==> src/rtl/alu_seq_pkg.sv <==
// alu_seq_pkg: control-word bit positions, command metadata and
// output-side FSM encoding shared by the ALU command sequencer.
package alu_seq_pkg;

   localparam int CTRL_W = 7;

   localparam int ZX = 6;
   localparam int NX = 5;
   localparam int ZY = 4;
   localparam int NY = 3;
   localparam int F0 = 2;
   localparam int F1 = 1;
   localparam int NO = 0;

   typedef struct packed {
      logic [CTRL_W-1:0] ctrl;
      logic              xsel;
      logic              acc_wr;
   } cmd_meta_t;

   localparam int META_W = $bits(cmd_meta_t);

   typedef enum logic [1:0] {
      IDLE  = 2'd0,
      RUN   = 2'd1,
      STALL = 2'd2
   } state_e;

endpackage

==> src/rtl/hack_alu.sv <==
// hack_alu: combinational two-operand ALU with zr/ng flags.
// Signed add overflow only when ALU_SEQ_OVF_EN is defined.
module hack_alu
   import alu_seq_pkg::*;
#(
   parameter int DATA_W = 16
) (
   input  logic [CTRL_W-1:0] ctrl,
   input  logic [DATA_W-1:0] x,
   input  logic [DATA_W-1:0] y,
   output logic [DATA_W-1:0] out,
   output logic              zr,
   output logic              ng,
   output logic              ovf
);

   localparam int MSB = DATA_W - 1;

   logic [DATA_W-1:0] xz, xp, yz, yp, r;

   always_comb begin
      xz = ctrl[ZX] ? '0 : x;
      xp = ctrl[NX] ? ~xz : xz;
      yz = ctrl[ZY] ? '0 : y;
      yp = ctrl[NY] ? ~yz : yz;
      unique case ({ctrl[F0], ctrl[F1]})
         2'b10:   r = xp + yp;
         2'b00:   r = xp & yp;
         2'b01:   r = xp | yp;
         default: r = xp ^ yp;
      endcase
   end

   assign out = ctrl[NO] ? ~r : r;
   assign zr  = (out == '0);
   assign ng  = out[MSB];

`ifdef ALU_SEQ_OVF_EN
   // r is still the pre-negation sum when the add path is selected
   assign ovf = ctrl[F0] & ~ctrl[F1]
              & (xp[MSB] == yp[MSB])
              & (r[MSB] != xp[MSB]);
`else
   assign ovf = 1'b0;
`endif

endmodule

==> src/rtl/alu_seq_ctrl.sv <==
// alu_seq_ctrl: FIFO-buffered ALU command sequencer with accumulator.
// Define ALU_SEQ_OVF_EN to register signed add overflow on res_ovf.
module alu_seq_ctrl
   import alu_seq_pkg::*;
#(
   parameter int DATA_W = 16,
   parameter int DEPTH  = 4
) (
   input  logic              clk,
   input  logic              reset,
   input  logic              cmd_valid,
   output logic              cmd_ready,
   input  logic [CTRL_W-1:0] cmd_ctrl,
   input  logic              cmd_xsel,
   input  logic              cmd_acc_wr,
   input  logic [DATA_W-1:0] cmd_x,
   input  logic [DATA_W-1:0] cmd_y,
   output logic              res_valid,
   input  logic              res_ready,
   output logic [DATA_W-1:0] res_data,
   output logic              res_zr,
   output logic              res_ng,
   output logic              res_ovf,
   output logic [DATA_W-1:0] acc,
   output logic              busy
);

   localparam int AW = $clog2(DEPTH);
   localparam logic [AW:0]   FULL  = (AW+1)'(DEPTH);
   localparam logic [AW:0]   C_ONE = (AW+1)'(1);
   localparam logic [AW-1:0] P_ONE = AW'(1);

   typedef struct packed {
      cmd_meta_t         meta;
      logic [DATA_W-1:0] x;
      logic [DATA_W-1:0] y;
   } entry_t;

   entry_t            mem_q [DEPTH];
   entry_t            wr_entry, head;
   logic [AW-1:0]     wr_ptr_q, wr_ptr_d;
   logic [AW-1:0]     rd_ptr_q, rd_ptr_d;
   logic [AW:0]       count_q, count_d;
   logic [DATA_W-1:0] acc_q, acc_d;
   logic [DATA_W-1:0] res_data_q, res_data_d;
   logic              res_zr_q, res_zr_d;
   logic              res_ng_q, res_ng_d;
   logic              res_ovf_q, res_ovf_d;
   state_e            state_q, state_d;

   logic              empty, push, issue;
   logic [DATA_W-1:0] alu_x, alu_out;
   logic              alu_zr, alu_ng, alu_ovf;

   assign empty     = (count_q == '0);
   assign cmd_ready = (count_q != FULL);
   assign push      = cmd_valid & cmd_ready;
   assign res_valid = (state_q != IDLE);
   assign issue     = !empty & (!res_valid | res_ready);

   assign wr_entry = '{
      meta: '{ctrl: cmd_ctrl, xsel: cmd_xsel, acc_wr: cmd_acc_wr},
      x: cmd_x,
      y: cmd_y
   };
   assign head  = mem_q[rd_ptr_q];
   // accumulator read at issue, so back-to-back chains see fresh value
   assign alu_x = head.meta.xsel ? acc_q : head.x;

   hack_alu #(.DATA_W(DATA_W)) u_alu (
      .ctrl (head.meta.ctrl),
      .x    (alu_x),
      .y    (head.y),
      .out  (alu_out),
      .zr   (alu_zr),
      .ng   (alu_ng),
      .ovf  (alu_ovf)
   );

   always_comb begin
      wr_ptr_d   = wr_ptr_q;
      rd_ptr_d   = rd_ptr_q;
      count_d    = count_q;
      acc_d      = acc_q;
      res_data_d = res_data_q;
      res_zr_d   = res_zr_q;
      res_ng_d   = res_ng_q;
      res_ovf_d  = res_ovf_q;
      if (push) wr_ptr_d = wr_ptr_q + P_ONE;
      if (issue) begin
         rd_ptr_d   = rd_ptr_q + P_ONE;
         res_data_d = alu_out;
         res_zr_d   = alu_zr;
         res_ng_d   = alu_ng;
         res_ovf_d  = alu_ovf;
         if (head.meta.acc_wr) acc_d = alu_out;
      end
      case ({push, issue})
         2'b10:   count_d = count_q + C_ONE;
         2'b01:   count_d = count_q - C_ONE;
         default: count_d = count_q;
      endcase
   end

   always_comb begin
      state_d = state_q;
      unique case (state_q)
         IDLE: if (issue) state_d = RUN;
         RUN, STALL: begin
            if (!res_ready)  state_d = STALL;
            else if (issue)  state_d = RUN;
            else             state_d = IDLE;
         end
         default: state_d = IDLE;
      endcase
   end

   always_ff @(posedge clk or posedge reset) begin
      if (reset) begin
         wr_ptr_q   <= '0;
         rd_ptr_q   <= '0;
         count_q    <= '0;
         acc_q      <= '0;
         res_data_q <= '0;
         res_zr_q   <= 1'b0;
         res_ng_q   <= 1'b0;
         res_ovf_q  <= 1'b0;
         state_q    <= IDLE;
      end else begin
         wr_ptr_q   <= wr_ptr_d;
         rd_ptr_q   <= rd_ptr_d;
         count_q    <= count_d;
         acc_q      <= acc_d;
         res_data_q <= res_data_d;
         res_zr_q   <= res_zr_d;
         res_ng_q   <= res_ng_d;
         res_ovf_q  <= res_ovf_d;
         state_q    <= state_d;
      end
   end

   // storage needs no reset: entries are only read below count
   always_ff @(posedge clk) begin
      if (push) mem_q[wr_ptr_q] <= wr_entry;
   end

   assign res_data = res_data_q;
   assign res_zr   = res_zr_q;
   assign res_ng   = res_ng_q;
   assign res_ovf  = res_ovf_q;
   assign acc      = acc_q;
   assign busy     = !empty | res_valid;

endmodule

==> config.mk <==
export PLATFORM = ihp-sg13g2
export DESIGN_NAME = alu_seq_ctrl
export DESIGN_NICKNAME = d
export VERILOG_FILES = /design/src/rtl/alu_seq_pkg.sv /design/src/rtl/hack_alu.sv /design/src/rtl/alu_seq_ctrl.sv
export SDC_FILE = /design/constraint.sdc
export NUM_CORES = 1
export LEC_CHECK = 0
export BUFFER_PORTS_ARGS = -buffer_cell sg13g2_buf_2
export CAP_MARGIN = 20
export CORE_MARGIN = 25
export CORE_UTILIZATION = 55
export CTS_BUF_LIST = sg13g2_buf_4 sg13g2_buf_8
export CTS_CLUSTER_DIAMETER = 30
export DETAILED_ROUTE_END_ITERATION = 12
export PLACE_DENSITY = 0.85
export REMOVE_ABC_BUFFERS = 1
export SLEW_MARGIN = 20
export SYNTH_ARGS = -nofsm -noshare
export SYNTH_HDL_FRONTEND = slang
export SYNTH_SLANG_ARGS = --single-unit
export TNS_END_PERCENT = 5
==> constraint.sdc <==
create_clock -name clk -period 2.4 [get_ports clk]
set_input_delay 0.24 -clock clk [delete_from_list [all_inputs] [get_ports clk]]
set_output_delay 0.24 -clock clk [all_outputs]
set_load 0.005 [all_outputs]
==> run_results.csv, run 1 <==
group,metric,value,unit
detailed_routing,first_iter_violations,488,
critical_path,crit_path_top_delay_cell,"mux4_1",
detailed_routing,routedLengthmetal2,23.0,mm
synth,ys_ff_latch,206,
timing,max_freq,363,MHz
global_routing,grt_antenna_before_repair,0,
run_status,violations,"setup timing",
hold_path,min_to,"state_q[1]$_DFFE_PP0P_",
job,maxCapViolCount,0,
timing,finalSetupViolations,23,
critical_path,cp.arrival,2.94,ns
global_routing,grt-ovfl-total,0,
timing,report.final.slew_viol_count,0,
detailed_routing,drt_pass1_iterations,5,
synth,yosys_warnings,1,
critical_path,rrSetupSlack,-0.35,ns
timing,hold_viol_final,0,
synth,synth_top_area_cell,"dfrbpq_1",
timing,worstMarginPinSlew,0.626,ns
synth,synthCells,981,
timing,post-route-min-period,2.75,ns
critical_path,critical_path.cell_chain,"buf_8 -> mux4_1 -> buf_8 -> buf_4 -> buf_8 -> xnor2_1 -> o21ai_1 -> o21ai_1 -> nand4_1 -> a21oi_2 -> buf_1 -> a21oi_2 -> o21ai_1 -> a22oi_1 -> or4_1 -> a221oi_1 -> a21o_1",
timing,setup_slack,-0.353,ns
cells_and_area,antenna_cells,0,
die,core_region_area,36500,um2
synth,synth_area_leaders,"dfrbpq_1, mux2_1, mux4_1",
critical_path,crit_type,"flip-flop to flip-flop",
run_status,status,"finished with violations",
clocking,cts.clk_slew.worst_paths,0.03,ns
clocking,clk_latency,0.30,ns
timing,holdWs,0.0630,ns
synth,avgSynthCellArea,21.1,um2
die,initial_core_util,0.566,
synth,synth_top_area_share,0.489,
clocking,cts_tree,"done",
clocking,clockBufferDepth,3,
die,fp.dieW,244,um
critical_path,end_kind,"flip-flop",
timing,finClkSkew,0.0150,ns
timing,relSlewSlack,0.750,
synth,synth_ff_type,"dfrbpq_1",
die,design.die.area,59400,um2
clocking,cts_buffers,60,
detailed_routing,wire_per_inst,28.3,um
clocking,root_buffer,"buf_8",
cells_and_area,drive_gt1_frac,0.171,
detailed_routing,route.metal4.wl,2.17,mm
timing,rsz0062_at_grt,"true",
cells_and_area,fin_nets,1579,
die,num_rows,50,
critical_path,slowest_delay,0.29,ns
die,io_pins,83,
hold_path,hold_path_startpoint,"res_ready",
critical_path,cp_max_fo,8,
synth,netlist_area,20700,um2
timing,finalCritPeriodShare,1.15,
clocking,h-tree-depth,3,
critical_path,cp-start-kind,"flip-flop",
clocking,cts.sinks,206,
timing,drv_fanout,0,
hold_path,whs_path_depth,2,
critical_path,cp.required,2.59,ns
synth,yosysSeqAreaShare,0.489,
global_routing,grt_pass1_wl,66.9,mm
cells_and_area,utilization,0.733,
detailed_routing,wirelength,44.6,mm
timing,setup-tns-final,-4.40,ns
global_routing,grt_max_degree,9,
critical_path,rr_worst_depth,17,
synth,yosysUniqueCellTypes,35,
cells_and_area,synthToLayoutAreaGrowth,29.4,%
die,die_y,244,um
placement,io_buffers,81,
global_routing,grt_usage,0.0973,
placement,hpwl,33.5,mm
detailed_routing,ant_nets,0,
hold_path,hold_class,"input pin to flip-flop",
detailed_routing,num_vias,9411,
die,nWellTaps,0,
detailed_routing,drc,0,
critical_path,crit_buf_inv,5,
detailed_routing,vias_per_cell,5.97,
critical_path,reg2reg_from,"rd_ptr_q[0]$_DFFE_PP0P_",
critical_path,r2r-end,"res_zr$_DFFE_PP0P_",
placement,dpl_worst_slack,-0.413,ns
critical_path,cp_top_family,"compound AO/OA/AOI/OAI gates",
placement,gp_congestion,0.534,
global_routing,grt_pass1_vias,9473,
detailed_routing,route.metal3.wl,19.4,mm
[registers in the layout, summed over array words and instances (netlist names)]
signal and flops:
mem_q 164, acc 16, res_data 16, count_q 3
rd_ptr_q 2, state_q 2, wr_ptr_q 2, res_zr 1
[cell usage in the layout (no fill, tap or decap), types with 8 or more instances in the layout]
master | Yosys | final
buf_2 | 8 | 118
a21o_1 | 16 | 16
buf_4 | 4 | 13
a21oi_2 | 3 | 9
dfrbpq_1 | 206 | 204
tiehi | 1 | 164
inv_1 | 14 | 25
and2_1 | 17 | 16
buf_1 | 48 | 247
a22oi_1 | 10 | 10
inv_4 | 0 | 8
or2_1 | 13 | 13
nand2_1 | 66 | 66
o21ai_1 | 55 | 55
nor2_1 | 32 | 31
buf_8 | 9 | 92
nor3_1 | 18 | 14
a221oi_1 | 11 | 11
nand2b_1 | 23 | 23
nor2b_1 | 12 | 10
nand3_1 | 26 | 26
a21oi_1 | 32 | 26
mux2_1 | 205 | 205
inv_2 | 0 | 13
mux4_1 | 39 | 39
and3_1 | 10 | 10
xnor2_1 | 50 | 50
nand4_1 | 14 | 14
[routing by layer]
layer / up-vias / share of wire / global-route usage
Metal5: - / 0.00025 / 0
Metal3: 336 / 0.43 / 0.153
Metal4: 2 / 0.049 / 0.00546
Metal2: 4340 / 0.52 / 0.241
Metal1: 4733 / - / -
[worst register-to-register path, stage by stage, from the launching register on]
cell	delay, ns
dfrbpq_2	0.21
buf_8	0.10
mux4_1	0.29
buf_8	0.11
buf_4	0.09
buf_8	0.08
xnor2_1	0.17
o21ai_1	0.13
o21ai_1	0.09
nand4_1	0.21
a21oi_2	0.18
buf_1	0.12
a21oi_2	0.09
o21ai_1	0.11
a22oi_1	0.15
or4_1	0.23
a221oi_1	0.15
a21o_1	0.13
[logic make-up after synthesis]
kind of cell              after synthesis  share of synthesized area
AOI/OAI and AO/OA                     127                     0.0631
xor gates and xnor gates               57                     0.0401
buffers and inverters                  85                     0.0415
DFF                                   206                      0.489
muxes                                 244                      0.252
other                                   2                   0.000703
and+or+nand+nor                       260                      0.114
[through the flow]
step	instances	instance area, um2
3_5_place_dp	1424	24100
5_1_grt	1577	26700
6_report	1577	26700
2_1_floorplan	1073	21100
3_3_place_gp	1424	24100
4_1_cts	1561	26500
[layout make-up]
cell class	instances	area (um2)
fillers	1395	9750
inverters	14	76.2
flip-flops and latches	206	10100
repair buffers	399	3590
tie cells	165	1200
clock buffers	73	1720
multi-input cells	688	9800
clock inverters	32	241
[how the worst max path moves through the flow]
stage / start / endpoint / slack (ns) / cells after the start
floorplan: rd_ptr_q[0]$_DFFE_PP0P_ / res_zr$_DFFE_PP0P_ / -1.80 / 12
global placement: rd_ptr_q[1]$_DFFE_PP0P_ / res_zr$_DFFE_PP0P_ / -0.34 / 17
detailed placement: rd_ptr_q[0]$_DFFE_PP0P_ / res_zr$_DFFE_PP0P_ / -0.41 / 17
CTS: rd_ptr_q[0]$_DFFE_PP0P_ / res_zr$_DFFE_PP0P_ / -0.23 / 18
global route: rd_ptr_q[1]$_DFFE_PP0P_ / res_zr$_DFFE_PP0P_ / -0.47 / 17
finish: rd_ptr_q[0]$_DFFE_PP0P_ / res_zr$_DFFE_PP0P_ / -0.35 / 17
[Yosys cell counts, drive strengths merged, types with 14 or more instances]
library cell / count
a21o: 16
a21oi: 35
and2: 17
buf: 71
dfrbpq: 206
inv: 14
mux2: 205
mux4: 39
nand2: 68
nand2b: 23
nand3: 26
nand4: 14
nor2: 32
nor3: 18
o21ai: 55
xnor2: 50
[what timing repair did]
action,CTS,global route
pin swaps,35,28
hold buffers,0,0
setup buffers,32,16
gates resized for setup,33,25
endpoints found under the hold margin,0,0
setup endpoints to repair,25,27
Power of run 1 is not shown: default switching activity piles up to over one toggle a cycle in this logic, so the estimate is an artifact.
==> run 2, diff against run 1 <==
BUFFER_PORTS_ARGS = -buffer_cell sg13g2_buf_4   (was -buffer_cell sg13g2_buf_2)
HOLD_SLACK_MARGIN = 0.15   (was not set)
==> run 2 against run 1 <==
  * Register-to-register slack lost 0.07 ns
  * Global-route usage grew 0.32 points
  * Maximum frequency shrank 2.4%
  * Wire length grew 0.92%
  * Die area is the same
  * Critical path depth grew 2
  * The run still ends with setup timing unresolved
  * Utilization grew 3.0 points
==> run_results.csv, run 2 (same netlist as run 1, synthesis figures left out) <==
group,metric,value,unit
die,io_pins,83,
die,fp.dieW,244,um
global_routing,grt_max_degree,9,
cells_and_area,final_cell_mix,"buf_1, mux2_1, dfrbpq_1",
critical_path,reg2reg_from,"rd_ptr_q[0]$_DFFE_PP0P_",
clocking,cts.clk_slew.worst_paths,0.03,ns
clocking,h-tree-depth,3,
hold_path,hold_path_startpoint,"cmd_ctrl[2]",
timing,finClkSkew,0.0135,ns
timing,max_freq,354,MHz
die,core_region_area,36500,um2
job,maxCapViolCount,0,
die,die_y,244,um
global_routing,grt_pass1_wl,69.2,mm
cells_and_area,synthToLayoutAreaGrowth,34.7,%
global_routing,busiest_layer,"Metal2",
cells_and_area,antenna_cells,0,
placement,gp_congestion,0.532,
cells_and_area,top_register,"mem_q",
die,design.die.area,59400,um2
critical_path,slowest_delay,0.21,ns
cells_and_area,final_common_cell,"buf_1",
critical_path,cp.arrival,2.99,ns
clocking,clk_latency,0.30,ns
detailed_routing,drc,0,
global_routing,grt_antenna_before_repair,0,
critical_path,end_kind,"flip-flop",
timing,report.final.slew_viol_count,0,
hold_path,whs_path_depth,2,
global_routing,grt-ovfl-total,0,
global_routing,grt_usage,0.101,
timing,hold_viol_final,0,
timing,rsz0062_at_grt,"true",
clocking,clockBufferDepth,3,
timing,drv_fanout,0,
clocking,root_buffer,"buf_8",
detailed_routing,vias_per_cell,5.95,
die,num_rows,50,
detailed_routing,wirelength,45.0,mm
cells_and_area,largest_reg_flops,164,
cells_and_area,final_cells,1614,
critical_path,rr_worst_depth,19,
hold_path,hold_class,"input pin to flip-flop",
timing,worstMarginPinSlew,0.451,ns
detailed_routing,wire_per_inst,27.9,um
critical_path,cp.required,2.57,ns
cells_and_area,fin_nets,1615,
clocking,cts_tree,"done",
timing,holdWs,0.175,ns
placement,dp_cells,1437,
global_routing,metal3_usage,0.156,
run_status,status,"finished with violations",
placement,hpwl,32.7,mm
clocking,cts.sinks,206,
timing,setup_slack,-0.422,ns
detailed_routing,drt_pass1_iterations,5,
critical_path,cp-start-kind,"flip-flop",
critical_path,r2r-end,"res_zr$_DFFE_PP0P_",
global_routing,grt_use_metal4,0.00244,
detailed_routing,first_iter_violations,513,
critical_path,crit_type,"flip-flop to flip-flop",
critical_path,crit_path_top_delay_cell,"dfrbpq_2",
clocking,cts_buffers,59,
timing,finalSetupViolations,25,
global_routing,grt_pass1_vias,9810,
critical_path,cp_max_fo,6,
critical_path,crit_top_cell,"o21ai_1",
detailed_routing,ant_nets,0,
critical_path,rrSetupSlack,-0.42,ns
cells_and_area,drive_gt1_frac,0.171,
die,initial_core_util,0.566,
critical_path,critical_path.cell_chain,"buf_8 -> mux4_1 -> buf_8 -> buf_1 -> buf_1 -> mux2_1 -> and3_1 -> o21ai_1 -> o21ai_1 -> a221oi_1 -> buf_2 -> nand4_1 -> buf_4 -> and4_1 -> o21ai_1 -> nand4_1 -> or4_1 -> a221oi_1 -> a21o_1",
timing,setup-tns-final,-5.57,ns
placement,dpl_worst_slack,-0.441,ns
die,nWellTaps,0,
hold_path,min_to,"mem_q[0][36]$_DFFE_PP_",
timing,relSlewSlack,0.820,
run_status,violations,"setup timing",
timing,finalCritPeriodShare,1.18,
timing,post-route-min-period,2.82,ns
placement,io_buffers,81,
detailed_routing,num_vias,9605,
global_routing,grtUsagemetal2,0.254,
==> run 2: per-layer routing <==
layer,vias to the layer above,part of all wire,wire length [um]
Metal4,5,0.046,2050
Metal3,321,0.43,19300
Metal5,-,0.00038,17
Metal1,4821,-,-
Metal2,4458,0.53,23700
==> run 2: worst max path at each step <==
stage / from / endpoint / slack (ns) / cells past startpoint
global placement: rd_ptr_q[0]$_DFFE_PP0P_ / res_zr$_DFFE_PP0P_ / -0.31 / 18
floorplan: rd_ptr_q[0]$_DFFE_PP0P_ / res_zr$_DFFE_PP0P_ / -1.80 / 12
global route: rd_ptr_q[0]$_DFFE_PP0P_ / res_zr$_DFFE_PP0P_ / -0.54 / 19
CTS: rd_ptr_q[0]$_DFFE_PP0P_ / res_zr$_DFFE_PP0P_ / -0.31 / 19
detailed placement: rd_ptr_q[0]$_DFFE_PP0P_ / res_zr$_DFFE_PP0P_ / -0.44 / 19
finish: rd_ptr_q[0]$_DFFE_PP0P_ / res_zr$_DFFE_PP0P_ / -0.42 / 19
==> run 2: what timing repair did <==
| item | CTS | global route |
|---|---|---|
| hold buffers | 41 | 0 |
| setup buffers | 30 | 1 |
| endpoints found under the setup margin | 25 | 29 |
| pin swaps | 39 | 11 |
| resized for setup | 36 | 4 |
| gates cloned | 0 | 0 |
| endpoints found under the hold margin | 144 | 0 |
==> run 2: final cells by class <==
class | count | area [um2]
clock inverters | 27 | 238
clock buffers | 78 | 1840
inverters | 14 | 76.2
multi-input cells | 688 | 9800
fillers | 1406 | 8640
repair buffers | 436 | 4590
tie cells | 165 | 1200
flip-flops and latches | 206 | 10100
==> run 2: through the flow <==
| step | util | area [um2] |
|---|---|---|
| 2_1_floorplan | - | 21100 |
| 3_3_place_gp | 0.674 | 24600 |
| 3_5_place_dp | 0.674 | 24600 |
| 4_1_cts | 0.762 | 27800 |
| 5_1_grt | 0.763 | 27800 |
| 6_report | 0.763 | 27800 |
==> run 2: worst max-delay path: cells and delay by family, from the launching register on <==
kind / cells / cell delay (ns)
AO/OA/AOI/OAI: 6 / 0.72
buffers and inverters: 6 / 0.62
flip-flops: 1 / 0.21
multiplexers: 2 / 0.40
AND/OR/NAND/NOR: 5 / 0.78
Power of run 2 is left out for the same reason.
==> run 3, diff against run 2 <==
CTS_BUF_LIST = not set   (was sg13g2_buf_4 sg13g2_buf_8)
==> run 3 against run 2 <==
  * The flow still finishes with violations (setup timing)
  * Worst setup slack worse by 0.078 ns
  * Critical path depth is 3 higher
  * Utilization is 3.6 points higher
  * Non-clock buffer count is 4 lower
  * Final cell count is 0.25% lower
  * Maximum frequency is 2.7% lower
  * Global-route usage is 0.68 points higher
  * Via count is 2.5% higher
  * Critical path type unchanged
  * Count of clock-buffer cells in the layout is 3 higher
  * Sequential share of layout area is 1.6 points lower
  * Largest cell class unchanged
  * Design area is 4.7% higher
  * Die area stayed put
==> run_results.csv, run 3 (same netlist as run 1, synthesis figures left out) <==
group,metric,value,unit
global_routing,grt_antenna_before_repair,0,
detailed_routing,routedLengthmetal2,25.3,mm
critical_path,cp_max_fo,5,
placement,gp_congestion,0.532,
detailed_routing,drc,0,
critical_path,cp-start-kind,"flip-flop",
clocking,h-tree-depth,3,
die,io_pins,83,
die,fp.dieW,244,um
timing,hold_viol_final,0,
cells_and_area,fillCellCount,1228,
cells_and_area,fin_nets,1611,
critical_path,crit_path_top_delay_cell,"mux4_1",
timing,setup_slack,-0.500,ns
critical_path,reg2reg_from,"rd_ptr_q[0]$_DFFE_PP0P_",
timing,finalCritPeriodShare,1.21,
die,num_rows,50,
timing,rsz0062_at_grt,"true",
clocking,clockBufferDepth,3,
critical_path,cp.arrival,3.11,ns
detailed_routing,drt_pass1_iterations,4,
clocking,cts_tree,"done",
timing,relSlewSlack,0.825,
timing,finalSetupViolations,25,
timing,holdWs,0.227,ns
placement,dpl_worst_slack,-0.441,ns
critical_path,rr_worst_depth,22,
critical_path,r2r-end,"res_zr$_DFFE_PP0P_",
detailed_routing,route.metal3.wl,20.0,mm
placement,io_buffers,81,
run_status,violations,"setup timing",
clocking,cts.sinks,206,
global_routing,grt_max_degree,9,
die,core_region_area,36500,um2
die,initial_core_util,0.566,
timing,finClkSkew,0.0101,ns
clocking,root_buffer,"buf_8",
hold_path,hold_class,"input pin to asynchronous set/reset pin",
global_routing,grt_usage,0.107,
detailed_routing,wirelength,48.3,mm
cells_and_area,final_cell_mix,"buf_1, mux2_1, dfrbpq_1",
critical_path,cp_top_family,"buffers and inverters",
detailed_routing,wire_per_inst,30.0,um
global_routing,grt-ovfl-total,0,
detailed_routing,route.metal4.wl,2.95,mm
timing,drv_fanout,0,
cells_and_area,utilization,0.799,
critical_path,crit_type,"flip-flop to flip-flop",
clocking,clk_latency,0.33,ns
die,die_y,244,um
detailed_routing,num_vias,9848,
placement,hpwl,32.7,mm
timing,max_freq,345,MHz
critical_path,rrSetupSlack,-0.50,ns
clocking,cts.clk_slew.worst_paths,0.03,ns
global_routing,grt_pass1_vias,10039,
cells_and_area,synthToLayoutAreaGrowth,41.1,%
timing,post-route-min-period,2.90,ns
critical_path,slowest_delay,0.26,ns
critical_path,crit_top_cell,"buf_1",
cells_and_area,antenna_cells,0,
timing,report.final.slew_viol_count,0,
detailed_routing,first_iter_violations,710,
clocking,cts_buffers,59,
critical_path,end_kind,"flip-flop",
detailed_routing,ant_nets,0,
global_routing,grt_pass1_wl,73.4,mm
detailed_routing,vias_per_cell,6.12,
run_status,status,"finished with violations",
die,design.die.area,59400,um2
die,nWellTaps,0,
critical_path,cp.required,2.61,ns
cells_and_area,final_common_cell,"buf_1",
cells_and_area,drive_gt1_frac,0.171,
cells_and_area,top_register,"mem_q",
job,maxCapViolCount,0,
timing,worstMarginPinSlew,0.438,ns
cells_and_area,largest_reg_flops,164,
critical_path,crit_buf_inv,9,
critical_path,critical_path.cell_chain,"buf_8 -> mux4_1 -> buf_1 -> nor2b_2 -> xnor2_1 -> buf_2 -> nand3_1 -> a21o_1 -> a221oi_1 -> buf_2 -> nand4_1 -> buf_4 -> a21oi_2 -> buf_1 -> o21ai_1 -> nand4_1 -> buf_2 -> buf_1 -> buf_1 -> nand4_1 -> a221oi_1 -> a21o_1",
## run 3: cell types whose count changed in the layout (fill, tap and decap cells not counted), moves of 2 or more
cell and change:
buf_8 -56, inv_8 -2, dlygate4sd3_1 +2, nand2_1 -2, nor3_2 -4, buf_1 -9
nor3_1 +4, buf_16 +60, nand2_2 +2
## run 3: through the flow
step / cell area [um2] / instances / TNS (ns)
floorplan: 21100 / 1073 / -65.21
global placement: 24600 / 1437 / -3.25
detailed placement: 24600 / 1437 / -6.06
CTS: 29000 / 1605 / -3.68
global route: 29100 / 1610 / -9.21
finish: 29100 / 1610 / -6.30
## run 3: repair_timing
item,CTS,global route
setup buffers,21,4
hold endpoints to repair,165,1
gates resized for setup,31,14
endpoints found under the setup margin,25,28
hold buffers,42,1
pin swaps,26,16
## run 3: worst max path at each step
stage	start	end	slack [ns]	depth (start not counted)
6_report	rd_ptr_q[0]$_DFFE_PP0P_	res_zr$_DFFE_PP0P_	-0.50	22
5_1_grt	rd_ptr_q[0]$_DFFE_PP0P_	res_zr$_DFFE_PP0P_	-0.60	19
4_1_cts	rd_ptr_q[0]$_DFFE_PP0P_	res_zr$_DFFE_PP0P_	-0.34	19
3_5_place_dp	rd_ptr_q[0]$_DFFE_PP0P_	res_zr$_DFFE_PP0P_	-0.44	19
3_3_place_gp	rd_ptr_q[0]$_DFFE_PP0P_	res_zr$_DFFE_PP0P_	-0.31	18
2_1_floorplan	rd_ptr_q[0]$_DFFE_PP0P_	res_zr$_DFFE_PP0P_	-1.80	12
## run 3: routing by layer
metal | GRT usage | part of all wire | up-vias
Metal3 | 0.162 | 0.41 | 444
Metal4 | 0.00457 | 0.061 | 8
Metal1 | - | - | 4810
Metal2 | 0.275 | 0.52 | 4586
Metal5 | 0 | 0.0013 | -
## run 3: cell type report
class / instances / area, um2 / area share
inverter: 14 / 76.2 / 0.00261
multi-input combinational: 688 / 9770 / 0.335
timing repair buffer: 432 / 4620 / 0.159
clock buffer: 81 / 3200 / 0.110
sequential: 206 / 10100 / 0.346
clock inverter: 24 / 191 / 0.00654
tie: 165 / 1200 / 0.0411
Power of run 3 is left out for the same reason.
